===== src/rtl/jtframe_rom_arb_pkg.sv =====
// Shared types and SDRAM word-address mapping for the ROM-slot arbiter.
package jtframe_rom_arb_pkg;

    localparam int unsigned SDRAM_AW   = 22;
    // One extra bit so 8-bit slots can still reach the full word range after the shift.
    localparam int unsigned ADDR_EXT_W = SDRAM_AW + 1;

    typedef enum logic [1:0] {
        DW8  = 2'd0,
        DW16 = 2'd1,
        DW32 = 2'd2
    } dw_e;

    typedef enum logic [1:0] {
        StIdle = 2'd0,
        StReq  = 2'd1,
        StWait = 2'd2
    } state_e;

    function automatic logic [SDRAM_AW-1:0] map_word(
        input logic [ADDR_EXT_W-1:0] addr,
        input logic [1:0]            dw_sel,
        input logic [SDRAM_AW-1:0]   offset
    );
        logic [SDRAM_AW-1:0] rel;
        case (dw_e'(dw_sel))
            DW8:     rel = addr[SDRAM_AW:1];
            DW32:    rel = {addr[SDRAM_AW-2:0], 1'b0};
            default: rel = addr[SDRAM_AW-1:0];
        endcase
        return offset + rel;
    endfunction

endpackage


===== src/rtl/jtframe_rom_arb_slot.sv =====
// One ROM slot: single-word cache, hit compare, address map and output data select.
module jtframe_rom_arb_slot
    import jtframe_rom_arb_pkg::*;
#(
    parameter int unsigned         AW     = 18,
    parameter logic [1:0]          DW_SEL = 2'd1,
    parameter logic [SDRAM_AW-1:0] OFFSET = '0
) (
    input  logic                clk,
    input  logic                rst_n,
    input  logic                flush,
    input  logic                en,
    input  logic                cs,
    input  logic [AW-1:0]       addr,
    input  logic                wr,
    input  logic [31:0]         wr_data,
    input  logic [SDRAM_AW-1:0] wr_tag,
    output logic [SDRAM_AW-1:0] word,
    output logic                miss,
    output logic                ok,
    output logic [31:0]         dout
);

    logic [31:0]         data_q;
    logic [SDRAM_AW-1:0] tag_q;
    logic                valid_q;
    logic [31:0]         dout_q;
    logic [31:0]         sel;
    logic                hit;

    assign word = map_word(ADDR_EXT_W'(addr), DW_SEL, OFFSET);
    assign hit  = valid_q && (tag_q == word);
    assign ok   = en && cs && hit;
    assign miss = en && cs && !hit;

    // 8-bit slots share one 16-bit SDRAM word between two byte addresses.
    always_comb begin
        sel = '0;
        case (dw_e'(DW_SEL))
            DW8:     sel = {24'd0, addr[0] ? data_q[15:8] : data_q[7:0]};
            DW32:    sel = data_q;
            default: sel = {16'd0, data_q[15:0]};
        endcase
    end

    assign dout = ok ? sel : dout_q;

    always_ff @(posedge clk) begin
        if (!rst_n) begin
            valid_q <= 1'b0;
            data_q  <= '0;
            tag_q   <= '0;
            dout_q  <= '0;
        end else begin
            if (flush) begin
                valid_q <= 1'b0;
            end else if (wr) begin
                valid_q <= 1'b1;
                data_q  <= wr_data;
                tag_q   <= wr_tag;
            end
            if (ok) begin
                dout_q <= sel;
            end
        end
    end

endmodule


===== src/rtl/jtframe_rom_arb.sv =====
// SDRAM ROM-slot arbiter: per-slot word caches, one shared read port, FP or RR arbitration.
// Define JTFRAME_ROMARB_STATS_EN to add saturating hit_cnt/miss_cnt outputs.
module jtframe_rom_arb
    import jtframe_rom_arb_pkg::*;
#(
    parameter int unsigned                SLOTS   = 4,
    parameter int unsigned                AW      = 18,
    parameter logic [2*SLOTS-1:0]         DW_SEL  = {SLOTS{2'd1}},
    parameter logic [SDRAM_AW*SLOTS-1:0]  OFFSETS = '0,
    parameter int unsigned                RR_MODE = 1
) (
    input  logic                  clk,
    input  logic                  rst_n,
    input  logic [SLOTS-1:0]      slot_cs,
    input  logic [SLOTS*AW-1:0]   slot_addr,
    output logic [SLOTS-1:0]      slot_ok,
    output logic [SLOTS*32-1:0]   slot_dout,
    input  logic                  downloading,
    input  logic                  loop_rst,
    output logic                  sdram_req,
    output logic [SDRAM_AW-1:0]   sdram_addr,
    input  logic                  sdram_ack,
    input  logic                  data_rdy,
    input  logic [31:0]           data_read,
    output logic                  refresh_en
`ifdef JTFRAME_ROMARB_STATS_EN
    ,
    output logic [15:0]           hit_cnt,
    output logic [15:0]           miss_cnt
`endif
);

    localparam int unsigned IW = (SLOTS > 1) ? $clog2(SLOTS) : 1;

    state_e              state_q, state_d;
    logic                req_q, req_d;
    logic [SDRAM_AW-1:0] addr_q, addr_d;
    logic [IW-1:0]       win_q, win_d;
    logic [IW-1:0]       rr_q, rr_d;
    logic [IW-1:0]       pick;
    logic                found;
    int unsigned         scan;
    logic                halt;
    logic                en;
    logic                wr;
    logic [SLOTS-1:0]    pend;
    logic [SDRAM_AW-1:0] words [SLOTS];

    assign halt = downloading || loop_rst;
    assign en   = rst_n && !halt;

    for (genvar s = 0; s < SLOTS; s++) begin : g_slot
        jtframe_rom_arb_slot #(
            .AW     (AW),
            .DW_SEL (DW_SEL[2*s +: 2]),
            .OFFSET (OFFSETS[SDRAM_AW*s +: SDRAM_AW])
        ) u_slot (
            .clk     (clk),
            .rst_n   (rst_n),
            .flush   (halt),
            .en      (en),
            .cs      (slot_cs[s]),
            .addr    (slot_addr[AW*s +: AW]),
            .wr      (wr && (win_q == IW'(s))),
            .wr_data (data_read),
            .wr_tag  (addr_q),
            .word    (words[s]),
            .miss    (pend[s]),
            .ok      (slot_ok[s]),
            .dout    (slot_dout[32*s +: 32])
        );
    end

    // Scan starts at the RR pointer (or at 0) and wraps; first pending slot wins.
    always_comb begin
        pick  = '0;
        found = 1'b0;
        scan  = 0;
        for (int unsigned k = 0; k < SLOTS; k++) begin
            scan = (RR_MODE != 0) ? 32'(rr_q) + k : k;
            if (scan >= SLOTS) begin
                scan = scan - SLOTS;
            end
            if (!found && pend[IW'(scan)]) begin
                found = 1'b1;
                pick  = IW'(scan);
            end
        end
    end

    always_comb begin
        state_d = state_q;
        req_d   = req_q;
        addr_d  = addr_q;
        win_d   = win_q;
        rr_d    = rr_q;
        wr      = 1'b0;
        unique case (state_q)
            StIdle: begin
                if (found) begin
                    state_d = StReq;
                    req_d   = 1'b1;
                    addr_d  = words[pick];
                    win_d   = pick;
                    if (RR_MODE != 0) begin
                        rr_d = (32'(pick) == SLOTS - 1) ? '0 : pick + 1'b1;
                    end
                end
            end
            StReq: begin
                if (sdram_ack) begin
                    req_d = 1'b0;
                    // Controllers with zero read latency may return data with the ack.
                    if (data_rdy) begin
                        wr      = 1'b1;
                        state_d = StIdle;
                    end else begin
                        state_d = StWait;
                    end
                end
            end
            StWait: begin
                if (data_rdy) begin
                    wr      = 1'b1;
                    state_d = StIdle;
                end
            end
            default: begin
                state_d = StIdle;
                req_d   = 1'b0;
            end
        endcase
        if (halt) begin
            state_d = StIdle;
            req_d   = 1'b0;
            wr      = 1'b0;
        end
    end

    always_ff @(posedge clk) begin
        if (!rst_n) begin
            state_q <= StIdle;
            req_q   <= 1'b0;
            addr_q  <= '0;
            win_q   <= '0;
            rr_q    <= '0;
        end else begin
            state_q <= state_d;
            req_q   <= req_d;
            addr_q  <= addr_d;
            win_q   <= win_d;
            rr_q    <= rr_d;
        end
    end

    assign sdram_req  = req_q && en;
    assign sdram_addr = addr_q;
    assign refresh_en = (state_q == StIdle) && !found;

`ifdef JTFRAME_ROMARB_STATS_EN
    logic launch;

    assign launch = (state_q == StIdle) && found && en;

    always_ff @(posedge clk) begin
        if (!rst_n || downloading) begin
            hit_cnt  <= '0;
            miss_cnt <= '0;
        end else begin
            if (|slot_ok && hit_cnt != '1) begin
                hit_cnt <= hit_cnt + 1'b1;
            end
            if (launch && miss_cnt != '1) begin
                miss_cnt <= miss_cnt + 1'b1;
            end
        end
    end
`endif

endmodule


===== config.mk =====
export PLATFORM = ihp-sg13g2
export DESIGN_NAME = jtframe_rom_arb
export DESIGN_NICKNAME = d
export VERILOG_FILES = /design/src/rtl/jtframe_rom_arb_pkg.sv /design/src/rtl/jtframe_rom_arb_slot.sv /design/src/rtl/jtframe_rom_arb.sv
export SDC_FILE = /design/constraint.sdc
export NUM_CORES = 1
export LEC_CHECK = 0
export BUFFER_PORTS_ARGS = -buffer_cell sg13g2_buf_2
export CORE_MARGIN = 22
export CORE_UTILIZATION = 50
export DETAILED_ROUTE_END_ITERATION = 12
export PLACE_DENSITY = 0.68
export SYNTH_ARGS = -nofsm -noshare
export SYNTH_HDL_FRONTEND = slang
export SYNTH_HIERARCHICAL = 1
export SYNTH_SLANG_ARGS = --single-unit

===== constraint.sdc =====
create_clock -name clk -period 3.05 [get_ports clk]
set_input_delay 0.61 -clock clk [delete_from_list [all_inputs] [get_ports clk]]
set_output_delay 0.61 -clock clk [all_outputs]
set_load 0.005 [all_outputs]

==> results of run 1 <==
[power groups by stage]
stage	sequential, mW	combinational [mW]	clock, mW
floorplan	5.65	0.208	0
global placement	5.68	0.324	0
detailed placement	5.68	0.330	0
CTS	5.63	0.332	3.40
global route	5.63	0.379	3.54
finish	5.63	0.341	3.37
[metrics by stage]
stage	util, %	cell area [um^2]	cells
floorplan	-	33100	2164
global placement	57.7	35100	2403
detailed placement	57.7	35100	2404
CTS	61.1	37200	2455
global route	61.1	37200	2455
finish	61.1	37200	2455
[layout make-up]
class,instances,share of cell area [%]
flip-flops and latches,313,41.2
multi-input cells,1257,35.8
repair buffers,462,10.3
tie cells,329,6.42
clock buffers,50,5.57
inverters,43,0.634
clock inverters,1,0.0146
[Yosys cell counts (all sizes together)]
| library cell | n |
|---|---|
| a22oi | 2 |
| or3 | 4 |
| mux2 | 130 |
| or2 | 2 |
| inv | 43 |
| o21ai | 51 |
| a21oi | 179 |
| tielo | 4 |
| or4 | 16 |
| tiehi | 5 |
| and2 | 203 |
| nand3 | 32 |
| nor2 | 14 |
| xnor2 | 43 |
| a221oi | 25 |
| buf | 222 |
| nor2b | 18 |
| nor4 | 10 |
| nand3b | 22 |
| nand2 | 182 |
| nand4 | 20 |
| nor3 | 13 |
| dfrbpq | 313 |
| nand2b | 199 |
| and3 | 86 |
| xor2 | 6 |
[per-layer routing]
metal | track usage [%] | vias up | part of all wire (%)
Metal1 | - | 7219 | -
Metal2 | 25.7 | 6186 | 55
Metal3 | 14.8 | 279 | 42
Metal4 | 0.197 | 2 | 3.1
Metal5 | 0 | - | 0.0076
[sequential cells by signal, summed over array words and instances (netlist names)]
| signal | flops |
|---|---|
| state_q | 2 |
| sdram_addr | 22 |
| g_slot.u_slot/valid_q | 4 |
| rr_q | 2 |
| win_q | 2 |
| g_slot.u_slot/data_q | 64 |
| g_slot.u_slot/dout_q | 128 |
| req_q | 1 |
| g_slot.u_slot/tag_q | 88 |
[kinds of logic (layout without fill, tap and decap cells)]
logic type | count (synthesis) | in the layout
compound gates | 257 | 257
xor+xnor | 49 | 49
buf+inv | 265 | 556
flops | 313 | 313
mux | 130 | 130
other cells | 9 | 329
simple gates | 821 | 821
[final timing paths]
kind	startpoint	endpoint	slack, ns	cells after the start
worst max register to register	g_slot[0].u_slot/tag_q[21]$_SDFFE_PN0P_	sdram_addr[9]$_SDFFE_PN0P_	0.75	13
worst max-delay path	downloading	slot_dout[65]	0.27	9
worst min-delay path	g_slot[2].u_slot/dout_q[22]$_SDFF_PN0_	g_slot[2].u_slot/dout_q[22]$_SDFF_PN0_	0.27	1
worst min register to register	g_slot[2].u_slot/dout_q[22]$_SDFF_PN0_	g_slot[2].u_slot/dout_q[22]$_SDFF_PN0_	0.27	1
[worst reg2reg max path, stage by stage, from the launching register on]
cell	delay, ns
dfrbpq_1	0.18
nor3_2	0.10
nand4_1	0.22
or4_1	0.29
nor3_1	0.10
nor2_1	0.14
nor2b_1	0.12
a221oi_1	0.17
buf_2	0.16
buf_1	0.17
buf_1	0.20
and3_1	0.16
o21ai_1	0.09
nand3b_1	0.06
==> results.sh, run 1 <==
export IMPL_core_um2=60900
export IMPL_drtIter0Drc=688
export IMPL_path_class="in -> out"
export IMPL_cp_max_fo=8
export IMPL_crit_buf_inv=4
export IMPL_synth_compound_area_share_pct=8.05
export IMPL_worstMarginPinSlew_ns=0.589
export IMPL_drv_cap=0
export IMPL_port_buffers=253
export IMPL_multi_input_area_um2=13300
export IMPL_leakage_nw=1670
export IMPL_die_area_um2=85300
export IMPL_avgSynthCellArea_um2=16.7
export IMPL_final_setup_tns_ns=0
export IMPL_gp_congestion=0.566
export IMPL_groute_usage_overall_pct=9.86
export IMPL_taps=0
export IMPL_slowest_stage="or4_1"
export IMPL_synth_cell_types=36
export IMPL_start_util_pct=50.6
export IMPL_wl_um=65800
export IMPL_num_vias=13700
export IMPL_outcome="completed"
export IMPL_cts_tree="built"
export IMPL_ir_drop_v=0.00562
export IMPL_htree_levels=3
export IMPL_boundaryPins=270
export IMPL_n_antenna_cell=0
export IMPL_hold_viol=0
export IMPL_antenna_found_initial=0
export IMPL_postCtsSetupBuffers=0
export IMPL_drc_errors=0
export IMPL_ctsHoldBuffers=0
export IMPL_vias_per_cell=5.57
export IMPL_p_switching_mw=1.47
export IMPL_required_ns=2.44
export IMPL_clock_tree_buffer_depth=3
export IMPL_dr_wl_metal4_um=2010
export IMPL_grt_setup_unrepaired="no"
export IMPL_drt_first_pass_iters=5
export IMPL_drv_fanout=0
export IMPL_combPwrFrac_pct=3.6
export IMPL_dp_hpwl_um=53500
export IMPL_pre_cts_slack_ns=0.184
export IMPL_ys_seq_area_share_pct=49.8
export IMPL_cp_arrival_ns=2.17
export IMPL_start_kind="input port"
export IMPL_clk_pin_slew_ns=0.02
export IMPL_p_int_mw=7.87
export IMPL_muxShareOfSynthArea_pct=7.81
export IMPL_cp_top_family="simple AND/OR/NAND/NOR gates"
export IMPL_maxSlewHeadroom_pct=76.5
export IMPL_seq_area_um2=15300
export IMPL_numCtsBuffers=49
export IMPL_clock_latency_ns=0.31
export IMPL_syn_to_final_growth_pct=20.8
export IMPL_slew_viol_final=0
export IMPL_hold_path_class="reg -> reg"
export IMPL_power_density_nw_per_um2=251
export IMPL_grt_overflow=0
export IMPL_cts_sinks=313
export IMPL_grt_pass1_wl_um=98100
export IMPL_wl_metal2_um=36400
export IMPL_p_clk_share_pct=36.1
export IMPL_yosysWarnings=7
export IMPL_max_stage_delay_ns=0.38
export IMPL_crit_chain="buf_2, nor2_1, nand2_1, inv_1, nand2_1, or4_1, buf_1, mux2_1, buf_2"
export IMPL_yosys_area_share_simple_pct=25.1
export IMPL_die_w_um=292
export IMPL_seqPwrFrac_pct=60.3
export IMPL_grt_max_degree=9
export IMPL_skew_ns=0.0104
export IMPL_synth_seq_cells=313
export IMPL_wire_per_inst_um=26.8
export IMPL_cts_root_buf="buf_8"
export IMPL_netlist_area_um2=30800
export IMPL_fin_crit_ns=2.78
export IMPL_end_kind="output pin"
export IMPL_drive_gt1_share_pct=14.3
export IMPL_holdWs_ns=0.274
export IMPL_synth_xor_area_share_pct=2.31
export IMPL_first_global_vias=13900
export IMPL_synth_area_leaders="dfrbpq_1, mux2_1, and2_1, nand2b_1, a21oi_1"
export IMPL_rows=65
export IMPL_yosysTopAreaCell="dfrbpq_1"
export IMPL_setup_viol=0
export IMPL_switching_share_pct=15.7
export IMPL_synthCells=1844
export IMPL_min_period_over_period_pct=91.1
export IMPL_yosys_area_top_type_share_pct=49.8
export IMPL_max_freq_ghz=0.360
export IMPL_worst_slack_ns=0.271
export IMPL_synth_comb_area_leader="simple AND/OR/NAND/NOR gates"
export IMPL_postRouteAntennaNets=0
export IMPL_num_nets_final=2569
export IMPL_ctsResizeCount=0
export IMPL_fill_cells=3191
export IMPL_die_h_um=292
export IMPL_dr_wl_metal3_um=27300
export IMPL_final_cell_mix="dfrbpq_1, tiehi, buf_2"
export IMPL_power_total_mw=9.34
No activity file was read; power rests on OpenSTA's default activity.
==> run 2: changes to the inputs <==
CORE_MARGIN = 25   (was 22)
PLACE_DENSITY = 0.72   (was 0.68)
==> run 2 against run 1 <==
Sequential cell count unchanged. Final cell count decreased by 0.41%. Clock skew decreased by 0.0026 ns. Non-clock buffer count decreased by 10. Register-to-register slack improved by 0.02 ns. Sequential share of layout area about the same. Final area about the same. Largest power group unchanged. Clock power about the same. Core utilization increased by 0.14 points. Clock-buffer cell count unchanged. Setup slack got worse by 0.098 ns. Die area increased by 4.2%.
==> results.sh, run 2 (synthesis gave the netlist of run 1 again) <==
export IMPL_max_freq_ghz=0.348
export IMPL_switching_share_pct=15.8
export IMPL_maxSlewHeadroom_pct=76.9
export IMPL_die_w_um=298
export IMPL_end_kind="output pin"
export IMPL_skew_ns=0.00780
export IMPL_rows=65
export IMPL_p_switching_mw=1.48
export IMPL_p_int_mw=7.87
export IMPL_ir_drop_v=0.00584
export IMPL_busiest_layer="Metal2"
export IMPL_start_kind="input port"
export IMPL_design_area_um2=37200
export IMPL_instances_no_fill=2445
export IMPL_p_clk_share_pct=36.1
export IMPL_gp_congestion=0.564
export IMPL_ctsHoldBuffers=0
export IMPL_regMostFlops="g_slot.u_slot/dout_q"
export IMPL_wl_um=67600
export IMPL_combPwrFrac_pct=3.7
export IMPL_antenna_found_initial=0
export IMPL_leakage_nw=1670
export IMPL_fin_crit_ns=2.88
export IMPL_grt_setup_unrepaired="no"
export IMPL_min_period_over_period_pct=94.3
export IMPL_cts_root_buf="buf_8"
export IMPL_place_inst=2394
export IMPL_postCtsSetupBuffers=0
export IMPL_worstMarginPinSlew_ns=0.579
export IMPL_power_total_mw=9.35
export IMPL_clk_pin_slew_ns=0.02
export IMPL_placed_area_um2=35100
export IMPL_htree_levels=3
export IMPL_postRouteAntennaNets=0
export IMPL_utilization_pct=61.2
export IMPL_grtUsagemetal4_pct=0.414
export IMPL_core_um2=60700
export IMPL_n_antenna_cell=0
export IMPL_groute_usage_overall_pct=9.75
export IMPL_die_area_um2=88900
export IMPL_grt_max_degree=9
export IMPL_taps=0
export IMPL_num_vias=13800
export IMPL_required_ns=2.44
export IMPL_clock_latency_ns=0.31
export IMPL_drv_fanout=0
export IMPL_cp_max_fo=8
export IMPL_drive_gt1_share_pct=14.6
export IMPL_slew_viol_final=0
export IMPL_final_cell_mix="dfrbpq_1, tiehi, buf_2"
export IMPL_start_util_pct=50.7
export IMPL_power_density_nw_per_um2=251
export IMPL_dp_hpwl_um=55000
export IMPL_grtUsagemetal2_pct=25.7
export IMPL_crit_start="downloading"
export IMPL_syn_to_final_growth_pct=20.9
export IMPL_num_nets_final=2559
export IMPL_setup_viol=0
export IMPL_outcome="completed"
export IMPL_grt_overflow=0
export IMPL_wire_per_inst_um=27.6
export IMPL_cts_tree="built"
export IMPL_numCtsBuffers=49
export IMPL_drc_errors=0
export IMPL_clock_tree_buffer_depth=3
export IMPL_grt_pass1_wl_um=101000
export IMPL_top_regs="g_slot.u_slot/dout_q: 128 flops, g_slot.u_slot/tag_q: 88 flops, g_slot.u_slot/data_q: 64 flops"
export IMPL_rr_startpoint="g_slot[2].u_slot/tag_q[21]$_SDFFE_PN0P_"
export IMPL_path_class="in -> out"
export IMPL_final_setup_tns_ns=0
export IMPL_seqPwrFrac_pct=60.3
export IMPL_first_global_vias=14100
export IMPL_pre_cts_slack_ns=0.0758
export IMPL_port_buffers=253
export IMPL_drtIter0Drc=746
export IMPL_cts_sinks=313
export IMPL_holdWs_ns=0.272
export IMPL_hold_viol=0
export IMPL_drv_cap=0
export IMPL_worst_slack_ns=0.173
export IMPL_ctsResizeCount=0
export IMPL_largest_reg_flops=128
export IMPL_boundaryPins=270
export IMPL_cp_arrival_ns=2.27
export IMPL_die_h_um=298
export IMPL_vias_per_cell=5.65
export IMPL_metal3_usage_pct=14.1
export IMPL_hold_path_class="reg -> reg"
export IMPL_drt_first_pass_iters=4
export IMPL_min_from="g_slot[2].u_slot/dout_q[25]$_SDFF_PN0_"
==> run 2: worst paths after layout <==
check	cells after the start	slack, ns	endpoint
setup / recovery	10	0.17	slot_dout[63]
setup reg to reg	11	0.77	sdram_addr[7]$_SDFFE_PN0P_
hold / removal	1	0.27	g_slot[2].u_slot/dout_q[25]$_SDFF_PN0_
hold reg to reg	1	0.27	g_slot[2].u_slot/dout_q[25]$_SDFF_PN0_
==> run 2: layout make-up <==
type                       count  area (um^2)
clock buffer                  50         2070
timing repair buffer         452         3850
fill                        3179        23500
multi-input combinational   1257        13300
tie                          329         2390
inverter                      43          236
clock inverter                 1         5.44
sequential                   313        15300
==> run 2: layer usage <==
layer | vias to the layer above | wire length (um)
Metal1 | 7189 | -
Metal4 | 2 | 2440
Metal3 | 340 | 27200
Metal5 | - | 41
Metal2 | 6277 | 37900
==> run 2: critical path, cell delays in order <==
cell	delay [ns]
buf_2	0.06
nor2_1	0.11
nand2_1	0.15
inv_1	0.22
nand2_1	0.20
or4_1	0.39
buf_2	0.19
buf_1	0.15
and2_1	0.10
buf_2	0.08
==> run 2: power by group through the flow <==
stage                     Clock, mW  Combinational (mW)  Sequential, mW
final                          3.37               0.343            5.63
after floorplan                   0               0.208            5.65
after detailed placement          0               0.332            5.68
after global placement            0               0.325            5.68
after CTS                      3.40               0.334            5.63
after global routing           3.55               0.381            5.63
==> run 3: changes to the inputs <==
PLACE_DENSITY = 0.75   (was 0.72)
clock period = 2.6 ns   (was 3.05 ns; I/O delays follow)
==> run 3 against run 2 <==
Sequential power increased by 17%. Global-route usage about the same. Clock skew grew 0.012 ns. Critical endpoint is now slot_dout[113]. Hold slack improved by 0.00052 ns. Setup slack got worse by 0.038 ns. Sequential share of layout area is 0.33 points lower. Highest routed layer unchanged. Die area did not move. Final cell count rose by 1.2%. First-iteration DRC count grew 36%. Sequential cell count stayed put. Via count grew 1.7%.
==> results.sh, run 3 (synthesis gave the netlist of run 1 again) <==
export IMPL_largest_reg_flops=128
export IMPL_cp_top_family="simple AND/OR/NAND/NOR gates"
export IMPL_wl_um=67900
export IMPL_port_buffers=253
export IMPL_regMostFlops="g_slot.u_slot/dout_q"
export IMPL_rows=65
export IMPL_cp_max_fo=8
export IMPL_dr_wl_metal3_um=27300
export IMPL_gp_congestion=0.576
export IMPL_wl_metal2_um=37300
export IMPL_clock_latency_ns=0.32
export IMPL_dr_wl_metal4_um=3240
export IMPL_dp_hpwl_um=54900
export IMPL_die_h_um=298
export IMPL_drive_gt1_share_pct=15.4
export IMPL_final_cell_mix="dfrbpq_1, tiehi, buf_2"
export IMPL_final_setup_tns_ns=0
export IMPL_start_util_pct=50.7
export IMPL_path_class="in -> out"
export IMPL_worstReg2RegEnd="sdram_addr[8]$_SDFFE_PN0P_"
export IMPL_syn_to_final_growth_pct=21.8
export IMPL_drtIter0Drc=1018
export IMPL_drv_fanout=0
export IMPL_min_to="g_slot[2].u_slot/dout_q[24]$_SDFF_PN0_"
export IMPL_groute_usage_overall_pct=9.77
export IMPL_grt_overflow=0
export IMPL_place_inst=2424
export IMPL_crit_chain="buf_2, nor2_1, nand2_1, inv_1, nand2_1, or4_1, buf_1, buf_1, and2_1, buf_2"
export IMPL_max_stage_delay_ns=0.36
export IMPL_start_kind="input port"
export IMPL_slowest_stage="or4_1"
export IMPL_holdPathStages=1
export IMPL_clk_pin_slew_ns=0.03
export IMPL_required_ns=2.08
export IMPL_wire_per_inst_um=27.4
export IMPL_leakage_nw=1660
export IMPL_outcome="completed"
export IMPL_grt_pass1_wl_um=101000
export IMPL_maxSlewHeadroom_pct=80.8
export IMPL_end_kind="output pin"
export IMPL_antenna_found_initial=0
export IMPL_slew_viol_final=0
export IMPL_r2r_cells=14
export IMPL_fin_crit_ns=2.47
export IMPL_die_w_um=298
export IMPL_numCtsBuffers=49
export IMPL_vias_per_cell=5.67
export IMPL_setup_viol=0
export IMPL_crit_buf_inv=5
export IMPL_drv_cap=0
export IMPL_rr_startpoint="g_slot[0].u_slot/tag_q[21]$_SDFFE_PN0P_"
export IMPL_core_um2=60700
export IMPL_ir_drop_v=0.00564
export IMPL_power_total_mw=11.0
export IMPL_drt_first_pass_iters=4
export IMPL_regToRegSetupSlack_ns=0.34
export IMPL_num_nets_final=2589
export IMPL_max_freq_ghz=0.406
export IMPL_grt_max_degree=9
export IMPL_cts_root_buf="buf_8"
export IMPL_first_global_vias=14100
export IMPL_postRouteAntennaNets=0
export IMPL_taps=0
export IMPL_ctsHoldBuffers=0
export IMPL_instances_no_fill=2475
export IMPL_min_from="g_slot[2].u_slot/dout_q[24]$_SDFF_PN0_"
export IMPL_clock_tree_buffer_depth=3
export IMPL_skew_ns=0.0193
export IMPL_cts_sinks=313
export IMPL_die_area_um2=88900
export IMPL_hold_viol=0
export IMPL_drc_errors=0
export IMPL_cp_arrival_ns=1.95
export IMPL_worstMarginPinSlew_ns=0.480
export IMPL_power_density_nw_per_um2=293
export IMPL_holdWs_ns=0.273
export IMPL_postCtsSetupBuffers=0
export IMPL_boundaryPins=270
export IMPL_min_period_over_period_pct=94.8
export IMPL_num_vias=14000
export IMPL_hold_path_class="reg -> reg"
export IMPL_htree_levels=3
export IMPL_top_regs="g_slot.u_slot/dout_q: 128 flops, g_slot.u_slot/tag_q: 88 flops, g_slot.u_slot/data_q: 64 flops"
export IMPL_n_antenna_cell=0
export IMPL_cts_tree="built"
-- run 3: report_power, final --
part / total, mW / switching (mW) / internal [mW]
Clock: 3.96 / 1.42 / 2.54
Combinational: 0.416 / 0.275 / 0.140
Sequential: 6.60 / 0.0442 / 6.56
-- run 3: worst max-delay path by stage --
stage | depth (start not counted) | from | slack, ns | endpoint
after CTS | 10 | downloading | 0.05 | slot_dout[51]
after global routing | 10 | downloading | -0.001 | slot_dout[113]
after global placement | 10 | downloading | 0.09 | slot_dout[48]
after detailed placement | 15 | downloading | -0.04 | sdram_addr[8]$_SDFFE_PN0P_
final | 10 | downloading | 0.13 | slot_dout[113]
after floorplan | 8 | slot_addr[71] | 0.54 | slot_dout[113]
-- run 3: per-layer routing --
layer / vias to the layer above / global-route usage, % / share of wire (%)
Metal3: 390 / 14.1 / 40
Metal2: 6396 / 25.9 / 55
Metal4: 2 / 0.371 / 4.8
Metal1: 7256 / - / -
Metal5: - / 0 / 0.0015
-- run 3: cell type report --
cell class,count,area (um^2)
Fill cell,3134,23200
Sequential cell,313,15300
Multi-Input combinational cell,1257,13300
Timing Repair Buffer,482,4140
Tie cell,329,2390
Clock buffer,50,2070
Inverter,43,236
Clock inverter,1,5.44
-- run 3: worst register-to-register path, stage delays in order (launching register included) --
cell      delay, ns
dfrbpq_1       0.19
nor3_2         0.09
nand4_1        0.24
or4_1          0.30
nor3_1         0.11
nor2_1         0.12
nor2b_1        0.11
a221oi_1       0.14
buf_2          0.16
buf_8          0.11
buf_2          0.08
buf_1          0.15
a21oi_1        0.10
o21ai_1        0.13
nand3b_1       0.10
-- run 3: repair_timing --
item | 4_1_cts | 5_1_grt
resized for setup | 0 | 3
setup endpoints to repair | 0 | 17
hold endpoints to repair | 0 | 0
-- run 3: through the flow --
step                worst slack, ns  util, %  cell area (um^2)
floorplan                     0.536        -             33100
global placement             0.0936     58.3             35400
detailed placement          -0.0426     58.3             35400
CTS                          0.0472     61.7             37500
global route               -0.00131     61.7             37500
finish                        0.134     61.7             37500
